--- config.mk ---
export PLATFORM = ihp-sg13g2
export DESIGN_NAME = row_event_requester
export DESIGN_NICKNAME = d
export VERILOG_FILES = /design/src/rtl/lib_arbiter_pkg.sv /design/src/rtl/row_event_bank.sv /design/src/rtl/row_event_requester.sv
export SDC_FILE = /design/constraint.sdc
export NUM_CORES = 1
export LEC_CHECK = 0
export BUFFER_PORTS_ARGS = -buffer_cell sg13g2_buf_1
export CORE_MARGIN = 24
export CORE_UTILIZATION = 59
export DETAILED_ROUTE_END_ITERATION = 6
export GPL_TIMING_DRIVEN = 0
export PLACE_DENSITY = 0.95
export RECOVER_POWER = 25
export SKIP_CTS_REPAIR_TIMING = 1
export SLEW_MARGIN = 30
export SYNTH_ARGS = -nofsm -noshare
export SYNTH_HDL_FRONTEND = slang
export SYNTH_SLANG_ARGS = --single-unit
--- constraint.sdc ---
create_clock -name clk_i -period 3.1 [get_ports clk_i]
set_input_delay 0.31 -clock clk_i [delete_from_list [all_inputs] [get_ports clk_i]]
set_output_delay 0.31 -clock clk_i [all_outputs]
set_load 0.05 [all_outputs]
--- src/rtl/lib_arbiter_pkg.sv ---
// lib_arbiter_pkg: shared types and grant-encoding helper for the row arbiter and its requesters.
package lib_arbiter_pkg;

    typedef enum logic [1:0] {IDLE, LOAD, SERVE} req_state_t;

    typedef struct packed {
        logic [4:0] idx;
        logic       one;
    } onehot_t;

    // idx is the highest set bit; one is true only for exactly one bit set
    function automatic onehot_t onehot_idx(input logic [31:0] v);
        onehot_t r;
        r.idx = '0;
        for (int i = 0; i < 32; i++) if (v[i]) r.idx = 5'(i);
        r.one = (v != '0) && ((v & (v - 32'd1)) == '0);
        return r;
    endfunction

endpackage

--- src/rtl/row_event_bank.sv ---
// row_event_bank: capture/serve double bank of pixel events with a saturating merged-event counter.
module row_event_bank #(
    parameter int ROWS   = 2,
    parameter int COLS   = 2,
    parameter int DROP_W = 8
) (
    input  logic                       clk,
    input  logic                       rst_n,
    input  logic [ROWS-1:0][COLS-1:0]  events,
    input  logic                       swap,
    input  logic [ROWS-1:0]            clr,
    output logic                       pending,
    output logic [ROWS-1:0][COLS-1:0]  serve,
    output logic [DROP_W-1:0]          drop_cnt
);

    logic [ROWS-1:0][COLS-1:0] cap, merged, keep;
    logic [DROP_W:0]           sum;

    always_comb begin
        merged  = swap ? '0 : cap & events;
        sum     = {1'b0, drop_cnt} + (DROP_W+1)'($countones(merged));
        pending = |cap;
        keep    = '0;
        for (int r = 0; r < ROWS; r++) keep[r] = {COLS{~clr[r]}};
    end

    // on a swap the old capture moves to serve, so nothing is merged that cycle
    always_ff @(posedge clk or negedge rst_n) begin
        if (!rst_n) begin
            cap      <= '0;
            serve    <= '0;
            drop_cnt <= '0;
        end else begin
            cap      <= swap ? events : cap | events;
            serve    <= swap ? cap : serve & keep;
            drop_cnt <= sum[DROP_W] ? '1 : sum[DROP_W-1:0];
        end
    end

endmodule

--- src/rtl/row_event_requester.sv ---
// row_event_requester: requesting end of the row request/grant protocol; serves snapshotted
// pixel events one row per accepted grant.
module row_event_requester
    import lib_arbiter_pkg::*;
#(
    parameter int Lvl_ROWS    = 2,
    parameter int Lvl_COLS    = 2,
    parameter int Lvl_ROW_ADD = 1,
    parameter int DROP_W      = 8
) (
    input  logic                         clk_i,
    input  logic                         reset_i,
    input  logic                         enable_i,
    input  logic [Lvl_ROWS*Lvl_COLS-1:0] event_i,
    input  logic [Lvl_ROWS-1:0]          gnt_i,
    output logic [Lvl_ROWS-1:0]          req_o,
    output logic                         arb_en_o,
    output logic                         refresh_o,
    output logic [Lvl_COLS-1:0]          row_data_o,
    output logic [Lvl_ROW_ADD-1:0]       row_add_o,
    output logic                         row_valid_o,
    output logic [DROP_W-1:0]            drop_cnt_o,
    output logic                         proto_err_o
);

    req_state_t                        state;
    onehot_t                           oh;
    logic [Lvl_ROW_ADD-1:0]            k;
    logic [Lvl_ROWS-1:0][Lvl_COLS-1:0] serve;
    logic [Lvl_ROWS-1:0]               clr;
    logic                              pending, swap, acc, hit, arb_en_q;

    row_event_bank #(.ROWS(Lvl_ROWS), .COLS(Lvl_COLS), .DROP_W(DROP_W)) u_bank (
        .clk      (clk_i),
        .rst_n    (reset_i),
        .events   (event_i),
        .swap     (swap),
        .clr      (clr),
        .pending  (pending),
        .serve    (serve),
        .drop_cnt (drop_cnt_o)
    );

    // a grant is trusted only when the arbiter saw enable on the previous edge
    always_comb begin
        oh        = onehot_idx(32'(gnt_i));
        k         = Lvl_ROW_ADD'(oh.idx);
        arb_en_o  = (state == SERVE) && enable_i;
        refresh_o = state == LOAD;
        swap      = (state == IDLE) && enable_i && pending;
        acc       = arb_en_o && arb_en_q;
        hit       = acc && oh.one && (serve[k] != '0);
        clr       = hit ? Lvl_ROWS'(1) << k : '0;
        req_o     = '0;
        for (int r = 0; r < Lvl_ROWS; r++) req_o[r] = |serve[r];
    end

    always_ff @(posedge clk_i or negedge reset_i) begin
        if (!reset_i) begin
            state       <= IDLE;
            arb_en_q    <= 1'b0;
            row_valid_o <= 1'b0;
            row_data_o  <= '0;
            row_add_o   <= '0;
            proto_err_o <= 1'b0;
        end else begin
            state       <= swap ? LOAD :
                           state == LOAD ? SERVE :
                           (hit && (req_o & ~clr) == '0) ? IDLE : state;
            arb_en_q    <= arb_en_o;
            row_valid_o <= hit;
            row_data_o  <= hit ? serve[k] : row_data_o;
            row_add_o   <= hit ? k : row_add_o;
            proto_err_o <= proto_err_o | (acc && gnt_i != '0 && !oh.one);
        end
    end

endmodule

==> results by group, run 1 <==
Status
  – Outcome: completed

Logic synthesis
  – Register bit total from synthesis: 24
  – Post-synth top area cell: dfrbpq_1
  – Post-synth top cells: dfrbpq_1 (24), nand2_1 (20), a21oi_1 (11), o21ai_1 (11), inv_1 (10)
  – Synth top area share: between 50% and 60%
  – Sequential area share after synthesis: 51.8%
  – Top post-synthesis cells by area: dfrbpq_1 (52%), nand2_1 (6.4%), a21oi_1 (4.4%)
  – Simple-gate share of the synthesized area: about a quarter
  – Post-synthesis compound-gate area fraction: between 10% and 20%
  – Largest family of logic cells by synthesized area: simple AND/OR/NAND/NOR gates
  – Ys flop type: dfrbpq_1
  – Mux cell area share after synthesis: 3.99%
  – Ys Warns: 1
  – Netlist cell types: 23
  – Synth Net Count: ~150
  – Top-count cell post-synth: dfrbpq_1
  – Synthesized area: around 2300 sq um
  – Post-synthesis instance total: between 100 and 150
  – Mean Syn Cell Area: ~16 sq um
  – XOR/XNOR Fraction of Synth Area: approximately 3.8%

Global route
  – GRT Residual Overflow: 0
  – Initial antenna violation count: 0
  – Largest net degree at the start of global routing: 9
  – Vias in the first global route: about 1100
  – First-pass GRT wire length: roughly 7000 microns
  – Total track usage: between 5 and 6%

Final layout
  – N_diodes: 0
  – Area Growth Syn to Fin: 11.6%
  – FF+latch area: 1180 sq um
  – Fillers: 170
  – Final #Nets: around 190
  – Multi-input logic area: 1030 sq um
  – Share of cells above drive strength 1: 5.75%

Detailed routing
  – ANT nets after route: 0
  – Vias/cell: ~6.3
  – DR iter-0 viols: 65
  – Top sig layer: Metal4
  – Post-route DRC violation count: 0
  – Routed wl Metal4: between 100 and 150 microns
  – WL per Instance: 24.2 microns
  – Routed length on Metal3: roughly 1800 microns
  – Total Wirelength: roughly 4200 microns
  – Metal2 Routed Length: 2260 microns
  – Detailed Routing Iterations Pass 1: 4
  – Vias: about 1100

Setup path
  – Worst Path Required: 3.18 ns
  – Reg2reg end: u_bank.drop_cnt[3]
  – FF-to-FF path depth: 6
  – Worst Path Arrival: roughly 1.6 ns
  – CP max FO: 5
  – R2R Setup Slk: ~1.6 ns
  – Delay-heaviest family, CP: simple AND/OR/NAND/NOR gates
  – CP endpoint kind: flip-flop
  – CP startpoint kind: flip-flop
  – Critical path, cell by cell: nand4_1, xnor2_1, xnor2_1, nand4_1, a21oi_1, mux2_1
  – Slowest stage delay, CP: around 0.28 ns
  – Reg2reg start: u_bank.cap[3]
  – WP buf/inv: 0
  – Worst Setup Path Type: flip-flop to flip-flop
  – Slowest cell on the critical path: nand4_1

Placed design
  – # port buffers: 25
  – Dpl hpwl: 3370 microns
  – GP Congestion: slightly above 0.5
  – Pre-CTS worst setup slack: 1.45 ns

Clock network
  – Clock buffer depth: 2
  – H-tree Lvls: 2
  – Root buffer cell: buf_2
  – Num CTS Buffers: 5
  – Worst-path clk slew: roughly 0.07 ns
  – Clk Latency, worst-skew pair: 0.20 ns
  – CTS tree: done
  – Clk sink count: 24

Timing
  – Max_slew headroom: between 80% and 90%
  – Final hold violations: 0
  – Setup Total Neg Slack: 0 ns
  – Final setup violation count: 0
  – Tcrit/Tclk final: approximately half
  – Max-fanout violation count: 0
  – Max-slew violations: 0
  – Worst-Margin Slew: ~0.32 ns
  – Final WS setup: about 1.6 ns
  – Final min period: 1.53 ns
  – Setup repair after global routing missed its margin: false
  – Highest clock rate: ~0.65 GHz
  – Final Skew: 0.00662 ns

Floorplanning
  – N_taps: 0
  – I/O Pins: 26
  – Core ar.: ~3500 sq um
  – Die Y: between 100 and 150 microns
  – Die Wd: approximately 110 microns
  – Row count: 15
  – Starting Density: between 60% and 70%
  – Die area: 12100 sq um

Power and ir drop
  – Comb power frac: 29.1%
  – Net switching power: about 0.26 mW
  – Clock Power Share: between 10% and 20%
  – Sw Share: between 30% and 40%
  – PwrDens: about 330 nW/um^2
  – Sequential power share: 59.8%
  – Static Leak: around 73 nW
  – Max VDD drop: ~1.7 mV
  – Cell Int Power: around 0.58 mW

Min path
  – Hold Path Sink: proto_err_o
  – Hold path startpoint: proto_err_o
  – Worst hold stages: 1
  – Min-delay worst type: flip-flop to flip-flop

Flow run
  – Max Cap Violations: 0
[registers in the layout, summed over array words and instances (netlist names)]
name	count
arb_en_q	1
u_bank.cap	4
proto_err_o	1
row_data_o	2
u_bank.drop_cnt	8
state	2
u_bank.serve	4
row_valid_o	1
row_add_o	1
[layer usage]
metal	up-vias	GRT usage (%)
Metal1	569	-
Metal3	21	7.66
Metal4	0	0.154
Metal2	503	13.1
Metal5	-	0
[stage by stage]
stage	hold slack (ns)	util (%)	area (sq um)	power, mW	instances
2_1_floorplan	0.274	-	2270	0.689	139
3_5_place_dp	0.276	70.9	2490	0.755	169
5_1_grt	0.283	72.2	2530	0.879	174
6_report	0.290	72.2	2530	0.840	174
4_1_cts	0.294	72.2	2530	0.843	174
3_3_place_gp	0.272	69.9	2450	0.740	164
[worst max path at each step]
stage	startpoint	to	slack, ns	depth (start not counted)
floorplan	event_i[3]	u_bank.drop_cnt[5]	1.78	6
global placement	event_i[3]	u_bank.drop_cnt[6]	1.58	7
detailed placement	event_i[3]	u_bank.drop_cnt[3]	1.45	7
CTS	u_bank.cap[3]	u_bank.drop_cnt[3]	1.59	6
global route	u_bank.cap[2]	u_bank.drop_cnt[3]	1.42	6
finish	u_bank.cap[3]	u_bank.drop_cnt[3]	1.57	6
[power groups by stage]
stage                     Combinational (mW)  Clock (mW)  Sequential (mW)
after floorplan                        0.115           0            0.574
after global placement                 0.234           0            0.506
after detailed placement               0.245           0            0.510
after CTS                              0.247      0.0937            0.502
after global routing                   0.265       0.107            0.507
final                                  0.244      0.0927            0.503
[area by class of cell]
type                    count  share of cell area (%)
repair buffers             30                    8.59
multi-input cells         104                    40.7
clock buffers               5                    1.79
inverters                  10                    2.15
plain buffers               1                   0.358
flip-flops and latches     24                    46.4
[cells by family (layout without fill, tap and decap cells)]
family | Yosys count | count (layout)
multiplexers | 5 | 5
buffers and inverters | 11 | 46
AND/OR/NAND/NOR | 63 | 63
XOR/XNOR | 6 | 6
AO/OA/AOI/OAI | 30 | 30
flip-flops | 24 | 24
[cells in the final DEF (no fill, tap or decap)]
cell type / netlist / layout
a21o_1: 6 / 6
a21oi_1: 11 / 11
a221oi_1: 1 / 1
a22oi_1: 1 / 1
and2_1: 5 / 5
and3_1: 2 / 2
buf_1: 0 / 30
buf_2: 1 / 6
dfrbpq_1: 24 / 24
inv_1: 10 / 10
mux2_1: 5 / 5
nand2_1: 20 / 20
nand2_2: 4 / 4
nand2b_1: 3 / 3
nand3_1: 8 / 8
nand3b_1: 1 / 1
nand4_1: 5 / 5
nor2_1: 6 / 6
nor2b_1: 3 / 3
nor3_1: 1 / 1
nor4_1: 1 / 1
o21ai_1: 11 / 11
or2_1: 4 / 4
xnor2_1: 6 / 6
No activity file was read; power rests on OpenSTA's default activity.
==> inputs of run 2 (changes only) <==
--- a/config.mk
+++ b/config.mk
@@ -7,10 +7,10 @@
 export LEC_CHECK = 0
 export BUFFER_PORTS_ARGS = -buffer_cell sg13g2_buf_1
 export CORE_MARGIN = 24
-export CORE_UTILIZATION = 59
+export CORE_UTILIZATION = 49
 export DETAILED_ROUTE_END_ITERATION = 6
 export GPL_TIMING_DRIVEN = 0
-export PLACE_DENSITY = 0.95
+export PLACE_DENSITY = 0.87
 export RECOVER_POWER = 25
 export SKIP_CTS_REPAIR_TIMING = 1
 export SLEW_MARGIN = 30
==> constraint.sdc (replaced) <==
create_clock -name clk_i -period 1.4 [get_ports clk_i]
set_input_delay 0.14 -clock clk_i [delete_from_list [all_inputs] [get_ports clk_i]]
set_output_delay 0.14 -clock clk_i [all_outputs]
set_load 0.05 [all_outputs]
==> results by group, run 2 (synthesized netlist as in run 1, its figures left out) <==
Status
  – Outcome: completed

Power and ir drop
  – Net switching power: 0.562 mW (+120%)
  – Max VDD drop: 4.38 mV (+160%)
  – Cell Int Power: 1.30 mW (+120%)
  – Comb power frac: 29.5% (+0.4 points)
  – Sw Share: 30.2% (-0.57 points)
  – Sequential power share: 59.7% (about the same)
  – Final Total Pwr: 1.86 mW (+120%)
  – Static Leak: 122 nW (+68%)
  – PwrDens: 725 nW/um^2 (+120%)
  – Clock Power Share: 10.8% (-0.2 points)

Global route
  – Vias in the first global route: 1070 (-3.6%)
  – Initial antenna violation count: 0 (unchanged)
  – Total track usage: 4.13% (-0.93 points)
  – GRT Residual Overflow: 0 (unchanged)
  – Largest net degree at the start of global routing: 9 (unchanged)
  – First-pass GRT wire length: 6400 microns (-7.2%)

Clock network
  – Root buffer cell: buf_2
  – Worst-path clk slew: 0.06 ns (about the same)
  – Clock buffer depth: 2 (unchanged)
  – Clk sink count: 24 (unchanged)
  – CTS tree: done
  – H-tree Lvls: 2 (unchanged)
  – Num CTS Buffers: 5 (unchanged)
  – Clk Latency, worst-skew pair: 0.19 ns (about the same)

Floorplanning
  – I/O Pins: 26 (unchanged)
  – Starting Density: 52.2% (-12 points)
  – N_taps: 0 (unchanged)
  – Die Y: 116 microns (+5.5%)
  – Die Wd: 116 microns (+5.5%)
  – Die area: 13500 sq um (+11%)
  – Core ar.: 4350 sq um (+24%)
  – Row count: 17 (+2)

Setup path
  – WP buf/inv: 1 (+1)
  – Worst Setup Path Type: flip-flop to flip-flop
  – Worst Path Arrival: 1.43 ns (-0.19 ns)
  – Worst Path Required: 1.48 ns (-1.70 ns)
  – CP endpoint kind: flip-flop
  – Delay-heaviest family, CP: simple AND/OR/NAND/NOR gates
  – Slowest stage delay, CP: 0.25 ns (-0.03 ns)
  – Critical path, cell by cell: nand4_1, xnor2_1, xnor2_1, nand4_1, buf_4, a21oi_1, mux2_1
  – CP max FO: 5 (unchanged)
  – Slowest cell on the critical path: dfrbpq_1
  – CP startpoint kind: flip-flop

Placed design
  – GP Congestion: 0.540 (+5.6%)
  – Dpl hpwl: 3210 microns (-4.6%)
  – DP Cell Count: 170 (+0.59%)
  – # port buffers: 25 (unchanged)

Timing
  – Max-fanout violation count: 0 (unchanged)
  – Highest clock rate: 0.743 GHz (+14%)
  – Final hold violations: 0 (unchanged)
  – Final Skew: 0.00600 ns (-0.000621 ns)
  – Max_slew headroom: 88.4% (+1.0 points)
  – Final setup violation count: 0 (unchanged)
  – Tcrit/Tclk final: 96.1% (+47 points)
  – Max-slew violations: 0 (unchanged)
  – Worst-Margin Slew: 0.292 ns (-0.0253 ns)
  – Hold slack final: 0.134 ns (-0.156 ns)
  – Final min period: 1.35 ns (-0.188 ns)

Final layout
  – Top Registers: u_bank.drop_cnt (8), u_bank.cap (4), u_bank.serve (4)
  – Area Growth Syn to Fin: 13.3%
  – Final Non-Filler Cells: 178 (+2.3%)
  – Commonest non-fill, non-tap cell in the layout: buf_1
  – N_diodes: 0 (unchanged)
  – Number of flip-flops in the largest register: 8 (unchanged)
  – Fillers: 242 (+42%)
  – Core Util, Final: 59.2% (-13 points)
  – Top reg by flops: u_bank.drop_cnt
  – Share of cells above drive strength 1: 6.74% (+0.99 points)
  – Final #Nets: 189 (+2.2%)
  – Most frequent cells in the layout: buf_1 (32), dfrbpq_1 (24), nand2_1 (20), a21oi_1 (11), o21ai_1 (11)

Min path
  – Min-delay worst type: primary input to flip-flop

Flow run
  – Max Cap Violations: 0 (unchanged)

Detailed routing
  – ANT nets after route: 0 (unchanged)
  – Post-route DRC violation count: 0 (unchanged)
  – Vias/cell: 6.07 (-3.4%)
  – Vias: 1080 (-1.2%)
  – Routed length on Metal3: 1850 microns (unchanged)
  – Total Wirelength: 3960 microns (-6.2%)
  – Routed wl Metal4: 96 microns (-14%)
  – WL per Instance: 22.2 microns (-8.3%)
  – Metal2 Routed Length: 2020 microns (-11%)
  – Detailed Routing Iterations Pass 1: 4 (unchanged)
  – DR iter-0 viols: 78 (+20%)
[run 2: cell types whose count changed in the layout (fill, tap and decap cells not counted), sizes merged]
cell / delta
buf: +4
[run 2: power by group through the flow]
stage,clock (mW),combinational [mW],sequential (mW)
2_1_floorplan,0,0.254,1.27
3_3_place_gp,0,0.520,1.12
3_5_place_dp,0,0.538,1.13
4_1_cts,0.210,0.541,1.11
5_1_grt,0.231,0.597,1.12
6_report,0.201,0.551,1.11
[run 2: layout make-up]
type	count	area [sq um]	area share, %
multi-input cells	104	1030	40.1
flip-flops and latches	24	1180	45.7
plain buffers	1	9.07	0.353
inverters	10	54.4	2.12
clock buffers	5	45.4	1.76
repair buffers	34	256	9.94
[run 2: final timing paths]
| path | slack, ns | depth (start not counted) | from | end |
|---|---|---|---|---|
| worst max-delay path | 0.05 | 7 | u_bank.cap[0] | u_bank.drop_cnt[5] |
| worst min-delay path | 0.13 | 2 | event_i[3] | u_bank.cap[3] |
| worst max register to register | 0.05 | 7 | u_bank.cap[0] | u_bank.drop_cnt[5] |
| worst min register to register | 0.29 | 1 | proto_err_o | proto_err_o |
| max in group asynchronous | 0.88 | 3 | reset_i | arb_en_q |
| min in group asynchronous | 0.36 | 3 | reset_i | u_bank.drop_cnt[5] |
[run 2: metrics by stage]
stage,setup TNS [ns],setup slack (ns),cell area (sq um)
floorplan,0,0.169,2270
global placement,0,0.0212,2450
detailed placement,-0.227,-0.0489,2500
CTS,-0.314,-0.0605,2540
global route,-0.0642,-0.0161,2570
finish,0,0.0546,2570
[run 2: worst register-to-register path: stages, from the launching register on]
cell,delay [ns]
dfrbpq_1,0.25
nand4_1,0.22
xnor2_1,0.14
xnor2_1,0.12
nand4_1,0.14
buf_4,0.12
a21oi_1,0.09
mux2_1,0.17
[run 2: routing by layer]
| layer | vias to the layer above | share of wire, % | track usage, % |
|---|---|---|---|
| Metal3 | 31 | 47 | 6.63 |
| Metal5 | - | 0 | 0 |
| Metal1 | 576 | - | - |
| Metal4 | 0 | 2.4 | 0 |
| Metal2 | 473 | 51 | 10.3 |
==> inputs of run 3 (changes only) <==
--- a/config.mk
+++ b/config.mk
@@ -6,11 +6,12 @@
 export NUM_CORES = 1
 export LEC_CHECK = 0
 export BUFFER_PORTS_ARGS = -buffer_cell sg13g2_buf_1
+export CAP_MARGIN = 10
 export CORE_MARGIN = 24
-export CORE_UTILIZATION = 49
+export CORE_UTILIZATION = 25
 export DETAILED_ROUTE_END_ITERATION = 6
 export GPL_TIMING_DRIVEN = 0
-export PLACE_DENSITY = 0.87
+export PLACE_DENSITY = 0.55
 export RECOVER_POWER = 25
 export SKIP_CTS_REPAIR_TIMING = 1
 export SLEW_MARGIN = 30
==> results by group, run 3 (synthesized netlist as in run 1, its figures left out) <==
Status
  – Outcome: completed

Timing
  – Worst-Margin Slew: 0.293 ns (+0.00158 ns)
  – Final min period: 1.31 ns (-0.0365 ns)
  – Final setup violation count: 0 (unchanged)
  – Final hold violations: 0 (unchanged)
  – Max-fanout violation count: 0 (unchanged)
  – Max_slew headroom: 88.3% (about the same)
  – Highest clock rate: 0.764 GHz (+2.8%)
  – Final Skew: 0.00291 ns (-0.00309 ns)
  – Setup repair after global routing missed its margin: false
  – Max-slew violations: 0 (unchanged)
  – Tcrit/Tclk final: 93.5% (-2.6 points)

Power and ir drop
  – PwrDens: 746 nW/um^2 (+2.9%)
  – Final Total Pwr: 1.93 mW (+3.5%)
  – Max VDD drop: 29.9 mV (+580%)
  – Static Leak: 385 nW (+210%)

Final layout
  – Top Registers: u_bank.drop_cnt (8), u_bank.cap (4), u_bank.serve (4)
  – Final #Nets: 187 (-1.1%)
  – Commonest non-fill, non-tap cell in the layout: buf_1
  – Design area: 2590 sq um (+0.63%)
  – Most frequent cells in the layout: buf_1 (30), dfrbpq_1 (24), nand2_1 (20), a21oi_1 (11), o21ai_1 (11)
  – N_diodes: 0 (unchanged)
  – Area Growth Syn to Fin: 14.0%
  – FF+latch area: 1180 sq um (unchanged)
  – Final Non-Filler Cells: 176 (-1.1%)
  – Share of cells above drive strength 1: 7.39% (+0.64 points)
  – Fillers: 588 (+140%)
  – Multi-input logic area: 1040 sq um (+0.35%)
  – Number of flip-flops in the largest register: 8 (unchanged)
  – Top reg by flops: u_bank.drop_cnt

Placed design
  – DP Area: 2490 sq um (-0.29%)
  – # port buffers: 25 (unchanged)
  – Dpl hpwl: 3450 microns (+7.3%)
  – GP Congestion: 0.491 (-9.1%)
  – DP Cell Count: 169 (-0.59%)

Clock network
  – CTS tree: done
  – Clk sink count: 24 (unchanged)
  – Num CTS Buffers: 5 (unchanged)
  – Clk Latency, worst-skew pair: 0.19 ns (about the same)
  – H-tree Lvls: 2 (unchanged)
  – Clock buffer depth: 2 (unchanged)
  – Root buffer cell: buf_4
  – Worst-path clk slew: 0.05 ns (about the same)

Detailed routing
  – Vias/cell: 5.71 (-5.9%)
  – Detailed Routing Iterations Pass 1: 3 (-1)
  – Post-route DRC violation count: 0 (unchanged)
  – Metal2 Routed Length: 2220 microns (+10%)
  – DR iter-0 viols: 80 (+2.6%)
  – Routed length on Metal3: 2000 microns (+8.5%)
  – Vias: 1005 (-6.9%)
  – Routed wl Metal4: 6 microns (-94%)
  – ANT nets after route: 0 (unchanged)
  – Total Wirelength: 4230 microns (+6.8%)
  – WL per Instance: 24.0 microns (+8.1%)

Setup path
  – Slowest stage delay, CP: 0.23 ns (-0.02 ns)
  – Worst Path Arrival: 1.38 ns (-0.05 ns)
  – WP buf/inv: 1 (unchanged)
  – CP endpoint kind: flip-flop
  – CP startpoint kind: flip-flop
  – Worst Setup Path Type: flip-flop to flip-flop
  – Slowest cell on the critical path: dfrbpq_1
  – CP max FO: 5 (unchanged)
  – FF-to-FF path depth: 7 (unchanged)
  – R2R Setup Slk: 0.09 ns (+0.04 ns)
  – Critical path, cell by cell: nand4_1, xnor2_1, xnor2_1, nand4_1, buf_4, a21oi_1, mux2_1
  – Reg2reg end: u_bank.drop_cnt[5]
  – Worst Path Required: 1.47 ns (about the same)
  – Reg2reg start: u_bank.cap[3]
  – Delay-heaviest family, CP: simple AND/OR/NAND/NOR gates

Global route
  – GR Layer Usage Metal2: 7.10% (-3.2 points)
  – First-pass GRT wire length: 6700 microns (+4.6%)
  – GR Layer Usage Metal3: 5.17% (-1.5 points)
  – Total track usage: 3.02% (-1.1 points)
  – GRT Residual Overflow: 0 (unchanged)
  – GRT Metal4 Usage: 0% (unchanged)
  – Vias in the first global route: 1070 (unchanged)
  – Most used routing layer: Metal2
  – Initial antenna violation count: 0 (unchanged)
  – Largest net degree at the start of global routing: 9 (unchanged)

Floorplanning
  – Core ar.: 8620 sq um (+98%)
  – N_taps: 0 (unchanged)
  – Die area: 20500 sq um (+52%)
  – Starting Density: 26.3% (-26 points)
  – Die Wd: 143 microns (+23%)
  – Die Y: 143 microns (+23%)
  – Row count: 24 (+7)
  – I/O Pins: 26 (unchanged)

Min path
  – Hold Path Sink: u_bank.cap[3]
  – Hold path startpoint: event_i[3]
  – Worst hold stages: 2 (unchanged)
  – Min-delay worst type: primary input to flip-flop

Flow run
  – Max Cap Violations: 0 (unchanged)
[run 3: changes by cell type in the layout (fill, tap and decap cells not counted), sizes merged]
cell  change
buf       -2
[run 3: worst reg2reg max path, stage by stage, from the launching register on]
cell,delay [ns]
dfrbpq_1,0.23
nand4_1,0.22
xnor2_1,0.14
xnor2_1,0.11
nand4_1,0.13
buf_4,0.12
a21oi_1,0.08
mux2_1,0.17
[run 3: power breakdown]
part / switching (mW) / internal, mW
clock: 0.142 / 0.132
sequential: 0.0827 / 1.03
combinational: 0.338 / 0.204
[run 3: worst max path at each step]
stage	start	end	slack, ns	cells past startpoint
floorplan	u_bank.cap[3]	u_bank.drop_cnt[5]	0.17	6
global placement	event_i[3]	u_bank.drop_cnt[5]	-0.02	7
detailed placement	event_i[3]	u_bank.drop_cnt[5]	-0.02	7
CTS	u_bank.cap[3]	u_bank.drop_cnt[6]	-0.03	6
global route	u_bank.cap[3]	u_bank.drop_cnt[5]	0.007	7
finish	u_bank.cap[3]	u_bank.drop_cnt[5]	0.09	7
[run 3: per-stage QoR]
step                setup WS (ns)  util, %  hold slack [ns]  TNS [ns]
floorplan                   0.169        -            0.237         0
global placement          -0.0183     28.5            0.272   -0.0421
detailed placement        -0.0203     28.9            0.274   -0.0644
CTS                       -0.0308     29.7            0.141    -0.125
global route              0.00677     30.0            0.131         0
finish                     0.0912     30.0            0.147         0
[run 3: area by class of cell]
| cell class | instances | area share [%] |
|---|---|---|
| Sequential cell | 24 | 45.4 |
| Inverter | 10 | 2.10 |
| Clock buffer | 5 | 2.80 |
| Timing Repair Buffer | 32 | 9.32 |
| Multi-Input combinational cell | 104 | 40.0 |
| Buffer | 1 | 0.350 |
[run 3: metal layers]
layer | vias to the layer above | share of wire [%]
Metal1 | 575 | -
Metal2 | 426 | 52
Metal3 | 4 | 47
Metal4 | 0 | 0.14
Metal5 | - | 0
